**config.mk**
```make
export PLATFORM = ihp-sg13g2
export DESIGN_NAME = banked_memory
export DESIGN_NICKNAME = d
export VERILOG_FILES = /design/src/rtl/banked_memory_pkg.sv /design/src/rtl/banked_memory_mem_bank.sv /design/src/rtl/banked_memory.sv
export SDC_FILE = /design/constraint.sdc
export NUM_CORES = 1
export LEC_CHECK = 0
export BUFFER_PORTS_ARGS = -buffer_cell sg13g2_buf_2
export CAP_MARGIN = 20
export CORE_UTILIZATION = 55
export CTS_CLUSTER_SIZE = 5
export DETAILED_ROUTE_END_ITERATION = 16
export GPL_TIMING_DRIVEN = 0
export PLACE_DENSITY_LB_ADDON = 0.08
export SLEW_MARGIN = 15
export SYNTH_ARGS = -nofsm -noshare
export SYNTH_HDL_FRONTEND = slang
export SYNTH_SLANG_ARGS = --single-unit
```
**constraint.sdc**
```tcl
create_clock -name Clk -period 1.36 [get_ports Clk]
set_input_delay 0.204 -clock Clk [delete_from_list [all_inputs] [get_ports Clk]]
set_output_delay 0.204 -clock Clk [all_outputs]
set_load 0.01 [all_outputs]
```
**src/rtl/banked_memory_pkg.sv**
```systemverilog
// Shared types and elaboration-time helpers for the banked memory.
package banked_memory_pkg;

  typedef enum logic {
    CLEAR = 1'b0,
    RUN   = 1'b1
  } state_t;

  function automatic int clog2(input int n);
    int r;
    int v;
    r = 0;
    v = n - 1;
    while (v > 0) begin
      r = r + 1;
      v = v >> 1;
    end
    return r;
  endfunction

  // A single bank still gets a 1-bit select so W_Bank=1 can be flagged.
  function automatic int bsel_width(input int n);
    return (clog2(n) < 1) ? 1 : clog2(n);
  endfunction

endpackage

```
**src/rtl/banked_memory_mem_bank.sv**
```systemverilog
// One bank: synchronous write, registered read-first read, no reset on the
// array or read register so it maps onto block RAM.
module mem_bank
  import banked_memory_pkg::*;
#(
  parameter int DATA_WIDTH = 9,
  parameter int ADDR_WIDTH = 4
) (
  input  logic                  clk,
  input  logic                  we,
  input  logic [ADDR_WIDTH-1:0] waddr,
  input  logic [DATA_WIDTH-1:0] wdata,
  input  logic                  re,
  input  logic [ADDR_WIDTH-1:0] raddr,
  output logic [DATA_WIDTH-1:0] rdata
);

  logic [DATA_WIDTH-1:0] mem [0:(2**ADDR_WIDTH)-1];
  logic [DATA_WIDTH-1:0] rdata_reg;

  always_ff @(posedge clk) begin
    if (we) begin
      mem[waddr] <= wdata;
    end
    if (re) begin
      rdata_reg <= mem[raddr];
    end
  end

  assign rdata = rdata_reg;

endmodule

```
**src/rtl/banked_memory.sv**
```systemverilog
// N-bank RAM: one-bank writes, all-bank parallel reads with one-cycle latency,
// and a clear sequencer that zeroes every bank after reset or on Clr.
module banked_memory
  import banked_memory_pkg::*;
#(
  parameter int  DATA_WIDTH = 9,
  parameter int  ADDR_WIDTH = 4,
  parameter int  NUM_BANKS  = 2,
  localparam int BSEL_WIDTH = bsel_width(NUM_BANKS)
) (
  input  logic                            Clk,
  input  logic                            Rst,
  input  logic                            Clr,
  input  logic                            W_En,
  input  logic [BSEL_WIDTH-1:0]           W_Bank,
  input  logic [ADDR_WIDTH-1:0]           W_Addr,
  input  logic [DATA_WIDTH-1:0]           Data_In,
  input  logic                            R_En,
  input  logic [ADDR_WIDTH-1:0]           R_Addr,
  output logic [NUM_BANKS*DATA_WIDTH-1:0] Data_O,
  output logic                            R_Valid,
  output logic                            Busy,
  output logic                            W_Err
);

  localparam logic [BSEL_WIDTH:0] BANK_LIMIT = (BSEL_WIDTH + 1)'(NUM_BANKS);

  state_t                state_reg, state_next;
  logic [ADDR_WIDTH-1:0] cnt_reg, cnt_next;
  logic                  r_valid_reg;
  logic                  w_err_reg;
  logic                  shown_reg;

  logic                  busy;
  logic                  bank_ok;
  logic                  wr_ok;
  logic                  rd;
  logic [ADDR_WIDTH-1:0] bank_addr;
  logic [DATA_WIDTH-1:0] bank_wdata;
  logic [NUM_BANKS-1:0]  bank_we;
  logic [DATA_WIDTH-1:0] bank_rdata [NUM_BANKS];

  always_ff @(posedge Clk or posedge Rst) begin
    if (Rst) begin
      state_reg <= CLEAR;
      cnt_reg   <= '0;
    end else begin
      state_reg <= state_next;
      cnt_reg   <= cnt_next;
    end
  end

  always_comb begin
    state_next = state_reg;
    cnt_next   = cnt_reg;
    case (state_reg)
      CLEAR: begin
        if (Clr) begin
          cnt_next = '0;
        end else begin
          cnt_next = cnt_reg + 1'b1;
          if (cnt_reg == '1) begin
            state_next = RUN;
          end
        end
      end
      RUN: begin
        if (Clr) begin
          state_next = CLEAR;
          cnt_next   = '0;
        end
      end
      default: begin
        state_next = CLEAR;
        cnt_next   = '0;
      end
    endcase
  end

  assign busy    = (state_reg == CLEAR);
  assign bank_ok = ({1'b0, W_Bank} < BANK_LIMIT);
  assign wr_ok   = !busy && W_En && bank_ok;
  assign rd      = !busy && R_En;

  // While clearing, the sequencer owns every bank's write port.
  assign bank_addr  = busy ? cnt_reg : W_Addr;
  assign bank_wdata = busy ? '0 : Data_In;

  generate
    for (genvar gi = 0; gi < NUM_BANKS; gi++) begin : g_bank
      assign bank_we[gi] = busy || (wr_ok && (W_Bank == BSEL_WIDTH'(gi)));

      mem_bank #(
        .DATA_WIDTH(DATA_WIDTH),
        .ADDR_WIDTH(ADDR_WIDTH)
      ) u_bank (
        .clk  (Clk),
        .we   (bank_we[gi]),
        .waddr(bank_addr),
        .wdata(bank_wdata),
        .re   (rd),
        .raddr(R_Addr),
        .rdata(bank_rdata[gi])
      );

      // The RAM read register has no reset; mask it until the first real read.
      assign Data_O[gi*DATA_WIDTH +: DATA_WIDTH] = shown_reg ? bank_rdata[gi] : '0;
    end
  endgenerate

  always_ff @(posedge Clk or posedge Rst) begin
    if (Rst) begin
      r_valid_reg <= 1'b0;
      w_err_reg   <= 1'b0;
      shown_reg   <= 1'b0;
    end else begin
      r_valid_reg <= rd;
      shown_reg   <= shown_reg || rd;
      if (Clr) begin
        w_err_reg <= 1'b0;
      end else if (!busy && W_En && !bank_ok) begin
        w_err_reg <= 1'b1;
      end
    end
  end

  assign R_Valid = r_valid_reg;
  assign Busy    = busy;
  assign W_Err   = w_err_reg;

endmodule

```
==> key figures, run 1 <==
Job
  • Max Cap Viol: 0

Placement
  • Gpl congestion: 0.4751
  • DP Cell Count: 1659
  • I/O Buffers: 39
  • Placed Area: 30490 sq um
  • DP Wirelength: 49740 um
  • Pre-CTS setup slack: -0.7726 ns

Setup path
  • Critical Path RT: 1.63 ns
  • Kind of critical path: reg -> reg
  • Critical Path Sink Type: flip-flop
  • Crit path max fanout: 8
  • Crit start category: flip-flop
  • CP arrival: 1.68 ns

Routing
  • Metal2 WL: 32670 um
  • Post-detailed-route count of antenna-violating nets: 0
  • DRT iter0 DRCs: 831
  • DR WL Metal3: 30130 um
  • Drt first pass iters: 5
  • Routed WL: 66120 um
  • Final routed DRC violation total: 0
  • Vias: 10978
  • Metal4 WL: 3310 um
  • Via density: 6.199
  • Drt wl/cell: 37.34 um

Floorplan
  • Die Width: 257.2 um
  • Core Area: 48620 sq um
  • Initial core utilization: 55.85%
  • Top Ports: 44
  • Tap Count: 0
  • DIE AREA: 66150 sq um
  • Die H: 257.2 um
  • Rows: 58

Cells and area
  • Post-Layout Cell Count: 1771
  • Core Util, Final: 73.79%
  • Post-route cell area: 35870 sq um
  • Nets: 1794
  • Share of layout cells above drive strength 1: 20.44%
  • Most common cell after layout, fill and taps aside: dfrbpq_1
  • Number of flip-flops in the largest register: 288
  • P&R area growth vs syn: 32.11%
  • Filler Cell Count: 1914
  • Inserted Diodes: 0
  • Most frequent cells in the layout: dfrbpq_1, mux2_1, tiehi, buf_2, o21ai_1

Timing
  • Final WS setup: -0.05482 ns
  • Max-fanout violation count: 1
  • Max-slew violations: 0
  • Clock skew: 0.006842 ns
  • Final Setup Violations: 42
  • Final Hold Viols: 0
  • Setup TNS: -0.9208 ns
  • Tmin final: 1.415 ns
  • RSZ-0062 raised after global routing: true
  • Rel. slew slack: 85.13%
  • Slew @ Worst Pin: 0.3728 ns
  • Final period util: 104.0%
  • Fmax: 706.8 MHz

Synthesis
  • Post-synthesis cell count: 1209
  • Sequential area share after synthesis: 56.47%
  • Mapped Area: 27150 sq um
  • Synth Area per Inst: 22.46 sq um
  • YS warnings: 1
  • Cell variety after synth: 34
  • Flops & latches, synth: 313

Clock network
  • Worst skew pair latency: 0.39 ns
  • Clock tree buffer depth: 3
  • H-Tree Depth: 4
  • Root Driver: buf_8
  • CTS clk-pin slew, worst paths: 0.02 ns
  • CTS tree: done
  • Sink Count: 313
  • TritonCTS Buffers: 80

GRT
  • Total grt overflow: 0
  • GRT Util Overall: 12.97%
  • Pin count of the biggest net entering global routing: 17
  • First-pass GRT wire length: 93280 um
  • Initial antenna violation count: 0
  • Vias in the first global route: 11448

Run status
  • Status: finished, violations left
  • Failing checks: max-fanout violations, negative setup slack

Power and ir drop
  • Largest vdd supply drop: 12.95 mV
  • PwrDens: 724.9 nW/um^2
  • Static Leak: 1127 nW

Worst hold path
  • Worst min path class: in -> reg
[final cells by class]
| class | instances | area, sq um | share of cell area, % |
|---|---|---|---|
| clock buffers | 81 | 3652 | 10.18 |
| tie cells | 307 | 2228 | 6.211 |
| clock inverters | 1 | 7.258 | 0.02023 |
| flip-flops and latches | 313 | 15340 | 42.76 |
| multi-input cells | 749 | 10360 | 28.88 |
| plain buffers | 122 | 1515 | 4.223 |
| inverters | 13 | 83.46 | 0.2327 |
| repair buffers | 185 | 2687 | 7.490 |
[synth_stat cells]
cell type,n,area [sq um]
a21oi_1,27,244.9
nor4_1,2,21.77
and2_1,31,281.2
inv_1,11,59.88
o21ai_1,103,934.4
mux2_1,308,5588
tielo,1,7.258
nor2b_1,8,72.58
nor3_1,5,45.36
nand2b_1,94,852.8
buf_8,8,188.7
buf_1,52,377.4
tiehi,1,7.258
nand2b_2,2,29.03
mux4_1,18,685.8
buf_16,1,45.36
buf_2,36,326.6
nand2_2,10,108.9
inv_2,1,7.258
nand2_1,13,94.35
or2_1,1,9.072
inv_4,1,10.89
nand4_1,1,10.89
a221oi_1,18,261.3
a22oi_1,45,488.2
nand3_1,20,181.4
buf_4,35,508.0
dfrbpq_1,313,15330
nor2_1,32,232.2
xor2_1,2,29.03
a21o_1,2,25.40
nor2_2,3,32.66
nor2b_2,2,25.40
nand3b_1,2,25.40
[critical path, stage by stage (launching register included)]
cell and delay [ns]:
dfrbpq_2 0.22, buf_2 0.10, inv_4 0.03, buf_4 0.09
nor3_1 0.14, or2_1 0.14, buf_8 0.10, nand3_1 0.12
buf_4 0.11, buf_8 0.10, mux2_1 0.14
[kinds of logic after synthesis]
group / synth area share [%]
AND/OR/NAND/NOR: 7.451
flip-flops: 56.47
multiplexers: 23.11
other: 0.05346
AO/OA/AOI/OAI: 7.197
XOR/XNOR: 0.1069
buffers and inverters: 5.613
[path summary, 6_finish.rpt]
kind | startpoint | endpoint | slack [ns] | depth (start not counted)
worst min register to register | g_bank[1].u_bank.rdata[1] | g_bank[1].u_bank.rdata[1] | 0.30 | 2
worst max register to register | state_reg | g_bank[1].u_bank.mem[1][6] | -0.05 | 10
max in group asynchronous | Rst | shown_reg | 1.15 | 2
min in group asynchronous | Rst | state_reg | 0.19 | 2
worst min-delay path | Data_In[0] | g_bank[0].u_bank.mem[9][0] | 0.13 | 3
worst max-delay path | state_reg | g_bank[1].u_bank.mem[1][6] | -0.05 | 10
[timing repair]
action,CTS,global route
endpoints found under the setup margin,322,291
setup buffers,16,24
pin swaps,9,15
hold endpoints to repair,5,0
hold buffers,1,0
gates resized for setup,173,90
[metrics by stage]
| stage | hold WS, ns | power, mW |
|---|---|---|
| 2_1_floorplan | 0.2567 | 13.56 |
| 3_3_place_gp | 0.2916 | 13.87 |
| 3_5_place_dp | 0.2964 | 13.95 |
| 4_1_cts | 0.1061 | 25.89 |
| 5_1_grt | 0.09897 | 26.47 |
| 6_report | 0.1323 | 26.00 |
[per-layer routing]
metal | global-route usage [%] | share of wire (%) | vias up
Metal5 | 0 | 0.017 | -
Metal4 | 0.6479 | 5.0 | 2
Metal3 | 21.73 | 46 | 365
Metal2 | 30.34 | 49 | 5234
Metal1 | - | - | 5377
[where the power goes]
| part | internal (mW) | total (mW) | switching [mW] |
|---|---|---|---|
| registers | 12.7 | 12.8 | 0.0687 |
| logic | 0.554 | 1.24 | 0.683 |
| clock network | 8.57 | 12.0 | 3.42 |
Note: power is estimated with default switching activity, not from simulation.
==> run 2, diff against run 1 <==
- ABC_AREA: not set -> 1
==> run 2 against run 1 <==
The flow still finishes with violations (max-fanout violations, negative setup slack). Area after synthesis increased by 7.1%. Setup slack got worse by 0.18 ns. Die area increased by 6.1%. Final area increased by 15%. Core utilization increased by 5.2 points. Synthesized cell count increased by 60%. Count of clock-buffer cells in the layout unchanged. Clock skew increased by 0.0032 ns. First-iteration DRC count increased by 79%. Final cell count increased by 49%. Highest routed layer unchanged. Global-route usage increased by 3.2 points.
==> key figures, run 2 <==
Run status
  • Status: finished, violations left
  • Failing checks: max-fanout violations, negative setup slack

Clock network
  • Worst skew pair latency: 0.39 ns
  • H-Tree Depth: 4
  • Clock tree buffer depth: 3
  • Sink Count: 313
  • Root Driver: buf_8
  • CTS tree: done
  • TritonCTS Buffers: 80
  • CTS clk-pin slew, worst paths: 0.02 ns

Setup path
  • Critical Path RT: 1.62 ns
  • Kind of critical path: reg -> reg
  • Worst Path Buf+Inv: 8
  • CP delay by family, top: buffers and inverters
  • CP arrival: 1.86 ns
  • R2r startpoint: state_reg
  • Worst-path cell chain: buf_16 -> buf_16 -> nand2_2 -> o21ai_1 -> buf_2 -> nor2_2 -> buf_1 -> nor2b_2 -> buf_2 -> nand2_2 -> buf_8 -> buf_16 -> buf_16 -> o21ai_1
  • Worst reg2reg path depth: 14
  • CP max stage delay: 0.19 ns
  • Top cell by count, worst path: buf_16
  • Crit path max fanout: 8
  • Critical Path Sink Type: flip-flop
  • Crit start category: flip-flop
  • Slowest-stage cell, CP: dfrbpq_2
  • Worst reg2reg setup slack: -0.23 ns
  • FF-to-FF End: g_bank[1].u_bank.mem[1][1]

Synthesis
  • Top cells by count, synth: nand2_1, dfrbpq_1, o21ai_1, nand3_1, inv_1
  • Mapped Area: 29080 sq um
  • Synth Area per Inst: 15.01 sq um
  • Count leader, synth: nand2_1
  • Post-synthesis cell count: 1937
  • Primary FF master, synth: dfrbpq_1
  • Cell variety after synth: 28
  • Flops & latches, synth: 313
  • Main area contributors after synthesis: dfrbpq_1, nand2_1, o21ai_1, nand3_1, inv_1
  • Yosys top cell area share: 52.73%
  • Sequential area share after synthesis: 52.73%
  • YS warnings: 1
  • Cell taking the most area after synthesis: dfrbpq_1

Cells and area
  • P&R area growth vs syn: 41.33%
  • Most frequent cells in the layout: nand2_1, dfrbpq_1, tiehi, o21ai_1
  • Most common cell after layout, fill and taps aside: nand2_1
  • Number of flip-flops in the largest register: 288
  • Post-route cell area: 41100 sq um
  • Share of layout cells above drive strength 1: 17.87%
  • Nets: 2653
  • Inserted Diodes: 0

Power and ir drop
  • Static Leak: 1056 nW
  • Largest vdd supply drop: 27.52 mV
  • PwrDens: 646.2 nW/um^2
  • Tot Pwr: 26.56 mW

Floorplan
  • DIE AREA: 70190 sq um
  • Rows: 60
  • Die Width: 264.9 um
  • Initial core utilization: 55.88%
  • Top Ports: 44
  • Core Area: 52040 sq um
  • Die H: 264.9 um
  • Tap Count: 0

Routing
  • DRT iter0 DRCs: 1489
  • Post-detailed-route count of antenna-violating nets: 0
  • Routed WL: 87450 um
  • Drt first pass iters: 5
  • Drt wl/cell: 33.25 um
  • Via density: 6.108
  • Vias: 16065
  • Final routed DRC violation total: 0

Timing
  • Final period util: 117.1%
  • Clock skew: 0.01009 ns
  • Tmin final: 1.592 ns
  • Rel. slew slack: 85.72%
  • Max-fanout violation count: 1
  • Fmax: 628.0 MHz
  • Slew @ Worst Pin: 0.3580 ns
  • Final Hold Viols: 0
  • Max-slew violations: 0
  • Final WS setup: -0.2323 ns
  • Final Setup Violations: 291
  • RSZ-0062 raised after global routing: true

Worst hold path
  • Min-delay src: Data_In[7]
  • Worst min path class: in -> reg
  • Worst Hold End: g_bank[0].u_bank.mem[10][7]
  • Worst hold stages: 3

Placement
  • Gpl congestion: 0.4923
  • DP Wirelength: 62860 um
  • I/O Buffers: 39
  • Placed Area: 32790 sq um

GRT
  • Initial antenna violation count: 0
  • Pin count of the biggest net entering global routing: 17
  • Vias in the first global route: 15416
  • GRT Util Overall: 16.13%
  • First-pass GRT wire length: 124000 um
  • Total grt overflow: 0

Job
  • Max Cap Viol: 0
## run 2: routing by layer
metal | track usage (%) | vias up | wire length (um)
Metal5 | 0 | - | 367
Metal1 | - | 7520 | -
Metal3 | 25.78 | 1041 | 38160
Metal2 | 37.75 | 7467 | 39900
Metal4 | 2.304 | 37 | 9022
## run 2: cell type report
cell class                      instances  area (sq um)
Sequential cell                       313         15340
Clock buffer                           81          3652
Timing Repair Buffer                  331          5637
Inverter                              117         656.8
Fill cell                            2037         10940
Tie cell                              307          2228
Multi-Input combinational cell       1342         11120
Clock inverter                          1         7.258
Buffer                                138          2462
## run 2: timing repair
| item | 4_1_cts | 5_1_grt |
|---|---|---|
| setup endpoints to repair | 317 | 314 |
| hold endpoints to repair | 3 | 0 |
| setup buffers | 114 | 31 |
| resized for setup | 458 | 69 |
| hold buffers | 1 | 0 |
| pin swaps | 74 | 46 |
## run 2: through the flow
stage / util (%) / setup TNS [ns] / instances / setup slack [ns] / hold WS [ns]
final: 78.98 / -37.97 / 2630 / -0.2323 / 0.07124
after floorplan: - / 0 / 2242 / 0.1719 / 0.2567
after global placement: 60.82 / -31.71 / 2281 / -0.3060 / 0.2742
after global routing: 78.98 / -60.73 / 2630 / -0.2884 / 0.03283
after detailed placement: 63.02 / -188.13 / 2439 / -0.7981 / 0.2777
after CTS: 77.94 / -18.37 / 2612 / -0.1481 / 0.03082
## run 2: kinds of logic after synthesis
group	synth area share (%)
other	0.04992
AO/OA/AOI/OAI	10.74
AND/OR/NAND/NOR	26.92
flip-flops	52.73
buffers and inverters	9.553
## run 2: worst max-delay path by stage
stage                         start  cells after the start                          end  slack (ns)
after detailed placement  state_reg                     14   g_bank[1].u_bank.mem[9][7]       -0.80
final                     state_reg                     14   g_bank[1].u_bank.mem[1][1]       -0.23
after floorplan           state_reg                      8  g_bank[0].u_bank.mem[14][8]        0.17
after global placement    R_Addr[2]                     10    g_bank[1].u_bank.rdata[7]       -0.31
after global routing      state_reg                     13   g_bank[0].u_bank.mem[1][1]       -0.29
after CTS                 state_reg                     12   g_bank[0].u_bank.mem[0][7]       -0.15
## run 2: power breakdown
group	internal, mW	switching (mW)
clock network	8.58	3.57
logic	0.669	0.949
registers	12.7	0.0637
total	22.0	4.59
## run 2: worst reg2reg max path, stage delays in order (launching register included)
cell and delay (ns):
dfrbpq_2 0.19, buf_16 0.08, buf_16 0.07, nand2_2 0.03, o21ai_1 0.04, buf_2 0.12, nor2_2 0.15, buf_1 0.11
nor2b_2 0.13, buf_2 0.10, nand2_2 0.08, buf_8 0.11, buf_16 0.08, buf_16 0.07, o21ai_1 0.08
==> run 3, diff against run 2 <==
- SYNTH_HIERARCHICAL: not set -> 1
==> run 3 against run 2 <==
Global-route usage shrank 1.2 points. Die area grew 0.85%. Largest cell class unchanged. The run still ends with max-fanout violations, negative setup slack unresolved. Via count grew 4.1%. Critical endpoint is now g_bank[1].u_bank/mem[13][5]. Largest power group unchanged.
==> key figures, run 3 <==
Synthesis
  • Main area contributors after synthesis: dfrbpq_1, nand2_1, o21ai_1, nand3_1, buf_4
  • Cell taking the most area after synthesis: dfrbpq_1
  • YS warnings: 5
  • Cell variety after synth: 28
  • Count leader, synth: nand2_1
  • Mapped Area: 29370 sq um
  • Sequential area share after synthesis: 52.22%
  • Synth Area per Inst: 14.98 sq um
  • Primary FF master, synth: dfrbpq_1
  • Top cells by count, synth: nand2_1, dfrbpq_1, o21ai_1, nand3_1, inv_1
  • Post-synthesis cell count: 1960
  • Yosys top cell area share: 52.22%
  • Flops & latches, synth: 313

Setup path
  • Critical Path Sink Type: flip-flop
  • Critical Path RT: 1.62 ns
  • Worst Path Buf+Inv: 11
  • R2r startpoint: state_reg
  • Worst-path cell chain: buf_16 -> buf_16 -> buf_16 -> buf_16 -> o21ai_1 -> buf_4 -> buf_8 -> nand2_2 -> buf_2 -> nor2_2 -> buf_8 -> buf_16 -> buf_16 -> buf_1 -> a21oi_2
  • Slowest-stage cell, CP: dfrbpq_2
  • Worst Setup SP: state_reg
  • Kind of critical path: reg -> reg
  • Stages on worst setup path: 15
  • Worst reg2reg path depth: 15
  • CP delay by family, top: buffers and inverters
  • Crit start category: flip-flop
  • Worst reg2reg setup slack: -0.32 ns
  • Top cell by count, worst path: buf_16
  • Crit path max fanout: 8
  • CP max stage delay: 0.19 ns
  • Setup crit end: g_bank[1].u_bank/mem[13][5]
  • FF-to-FF End: g_bank[1].u_bank/mem[13][5]
  • CP arrival: 1.94 ns

Cells and area
  • Post-route cell area: 42580 sq um
  • Most common cell after layout, fill and taps aside: nand2_1
  • Number of flip-flops in the largest register: 288
  • Most frequent cells in the layout: nand2_1, dfrbpq_1, tiehi, o21ai_1, buf_16
  • Inserted Diodes: 0
  • Storage cell area: 15340 sq um
  • Nets: 2706
  • Post-Layout Cell Count: 2683
  • P&R area growth vs syn: 44.99%
  • Filler Cell Count: 1844
  • Multi-input gate area: 11260 sq um
  • Share of layout cells above drive strength 1: 21.80%

Routing
  • Post-detailed-route count of antenna-violating nets: 0
  • Via density: 6.231
  • Drt wl/cell: 31.52 um
  • Routed WL: 84560 um
  • Drt first pass iters: 4
  • Metal4 WL: 11590 um
  • Vias: 16717
  • Final routed DRC violation total: 0
  • Metal2 WL: 42820 um
  • Top Layer Used: Metal5
  • DR WL Metal3: 29990 um
  • DRT iter0 DRCs: 1652

Power and ir drop
  • Clock network power share: 45.3%
  • Reg power frac: 48.2%
  • Switching Share: 17.01%
  • Pint: 22.15 mW
  • PwrDens: 626.8 nW/um^2
  • Switching power total: 4.540 mW
  • Static Leak: 1050 nW
  • Largest vdd supply drop: 26.20 mV
  • Comb pwr share: 6.5%
  • Tot Pwr: 26.69 mW

Clock network
  • CTS clk-pin slew, worst paths: 0.02 ns
  • CTS tree: done
  • TritonCTS Buffers: 80
  • Worst skew pair latency: 0.39 ns
  • Root Driver: buf_8
  • Clock tree buffer depth: 3
  • Sink Count: 313
  • H-Tree Depth: 4

Timing
  • Final WS setup: -0.3201 ns
  • Setup TNS: -62.35 ns
  • Slew @ Worst Pin: 0.2889 ns
  • Final Setup Violations: 288
  • RSZ-0062 raised after global routing: true
  • Clock skew: 0.009466 ns
  • Final Hold Viols: 0
  • Rel. slew slack: 88.48%
  • Final period util: 123.5%
  • Max-fanout violation count: 1
  • Max-slew violations: 0
  • Fmax: 595.2 MHz
  • Tmin final: 1.680 ns

Placement
  • DP Cell Count: 2449
  • Pre-CTS setup slack: -1.174 ns
  • DP Wirelength: 54350 um
  • Gpl congestion: 0.4874
  • I/O Buffers: 40
  • Placed Area: 32990 sq um

Floorplan
  • Tap Count: 0
  • Die Width: 266.1 um
  • Die H: 266.1 um
  • Core Area: 52250 sq um
  • Rows: 60
  • Initial core utilization: 56.20%
  • DIE AREA: 70790 sq um
  • Top Ports: 44

Job
  • Max Cap Viol: 0

GRT
  • First-pass GRT wire length: 118600 um
  • Pin count of the biggest net entering global routing: 17
  • Total grt overflow: 0
  • Initial antenna violation count: 0
  • GRT Util Overall: 14.92%
  • Vias in the first global route: 15431

Run status
  • Status: finished, violations left
  • Failing checks: max-fanout violations, negative setup slack

Worst hold path
  • Worst min path class: in -> reg
==> run 3: changes by cell type after synthesis, moves of 5 or more <==
| cell | change |
|---|---|
| nand3_1 | +10 |
| nand2_1 | -28 |
| buf_8 | +14 |
| buf_2 | -16 |
| inv_1 | +51 |
| nor2_1 | +29 |
| nand2b_1 | -7 |
| nand2_2 | -13 |
| a21oi_1 | +26 |
| buf_4 | +32 |
| buf_16 | -5 |
| buf_1 | -43 |
| o21ai_1 | -26 |
==> run 3: worst min path at each step <==
stage | from | to | slack (ns) | depth (start not counted)
2_1_floorplan | Clr | cnt_reg[0] | 0.26 | 1
3_3_place_gp | g_bank[0].u_bank/mem[1][6] | g_bank[0].u_bank/mem[1][6] | 0.28 | 2
3_5_place_dp | g_bank[0].u_bank/mem[1][0] | g_bank[0].u_bank/mem[1][0] | 0.28 | 2
4_1_cts | Data_In[1] | g_bank[1].u_bank/mem[5][1] | 0.08 | 5
5_1_grt | Data_In[2] | g_bank[1].u_bank/mem[5][2] | 0.09 | 5
6_report | Data_In[3] | g_bank[0].u_bank/mem[5][3] | 0.11 | 5
==> run 3: cell families after synthesis <==
| logic type | count (synthesis) | share of synthesized area (%) |
|---|---|---|
| buffers and inverters | 316 | 10.93 |
| flip-flops | 313 | 52.22 |
| multiplexers | 1 | 0.06796 |
| AND/OR/NAND/NOR | 985 | 26.12 |
| AO/OA/AOI/OAI | 342 | 10.59 |
| other | 3 | 0.07414 |
==> run 3: layout make-up <==
type | count | area share, %
clock buffers | 81 | 8.578
repair buffers | 368 | 14.67
clock inverters | 1 | 0.01705
multi-input cells | 1328 | 26.44
plain buffers | 114 | 6.498
flip-flops and latches | 313 | 36.02
inverters | 171 | 2.548
tie cells | 307 | 5.233
==> run 3: through the flow <==
stage / utilization, % / hold WS [ns]
finish: 81.48 / 0.1053
global route: 81.48 / 0.08824
CTS: 80.50 / 0.07700
detailed placement: 63.13 / 0.2787
global placement: 61.11 / 0.2752
floorplan: - / 0.2627
==> run 3: worst min-delay path: stages <==
cell     delay (ns)
buf_2          0.06
nand2_1        0.06
inv_4          0.05
nand2_1        0.04
o21ai_1        0.04
==> run 3: power groups by stage <==
stage	combinational [mW]	clock (mW)	sequential, mW
floorplan	0.813	0	12.9
global placement	1.09	0	12.9
detailed placement	1.18	0	12.9
CTS	1.59	12.0	12.9
global route	1.85	12.5	12.9
finish	1.73	12.1	12.9
==> run 3: timing repair <==
item	in CTS	in global routing
pin swaps	43	42
resized for setup	553	108
setup buffers	175	40
endpoints found under the setup margin	316	308
hold buffers	2	0
hold endpoints to repair	3	0
==> run 3: metal layers <==
| metal | GRT usage [%] | vias up |
|---|---|---|
| Metal3 | 19.25 | 1180 |
| Metal5 | 0.07880 | - |
| Metal2 | 40.19 | 7895 |
| Metal4 | 2.560 | 15 |
| Metal1 | - | 7627 |
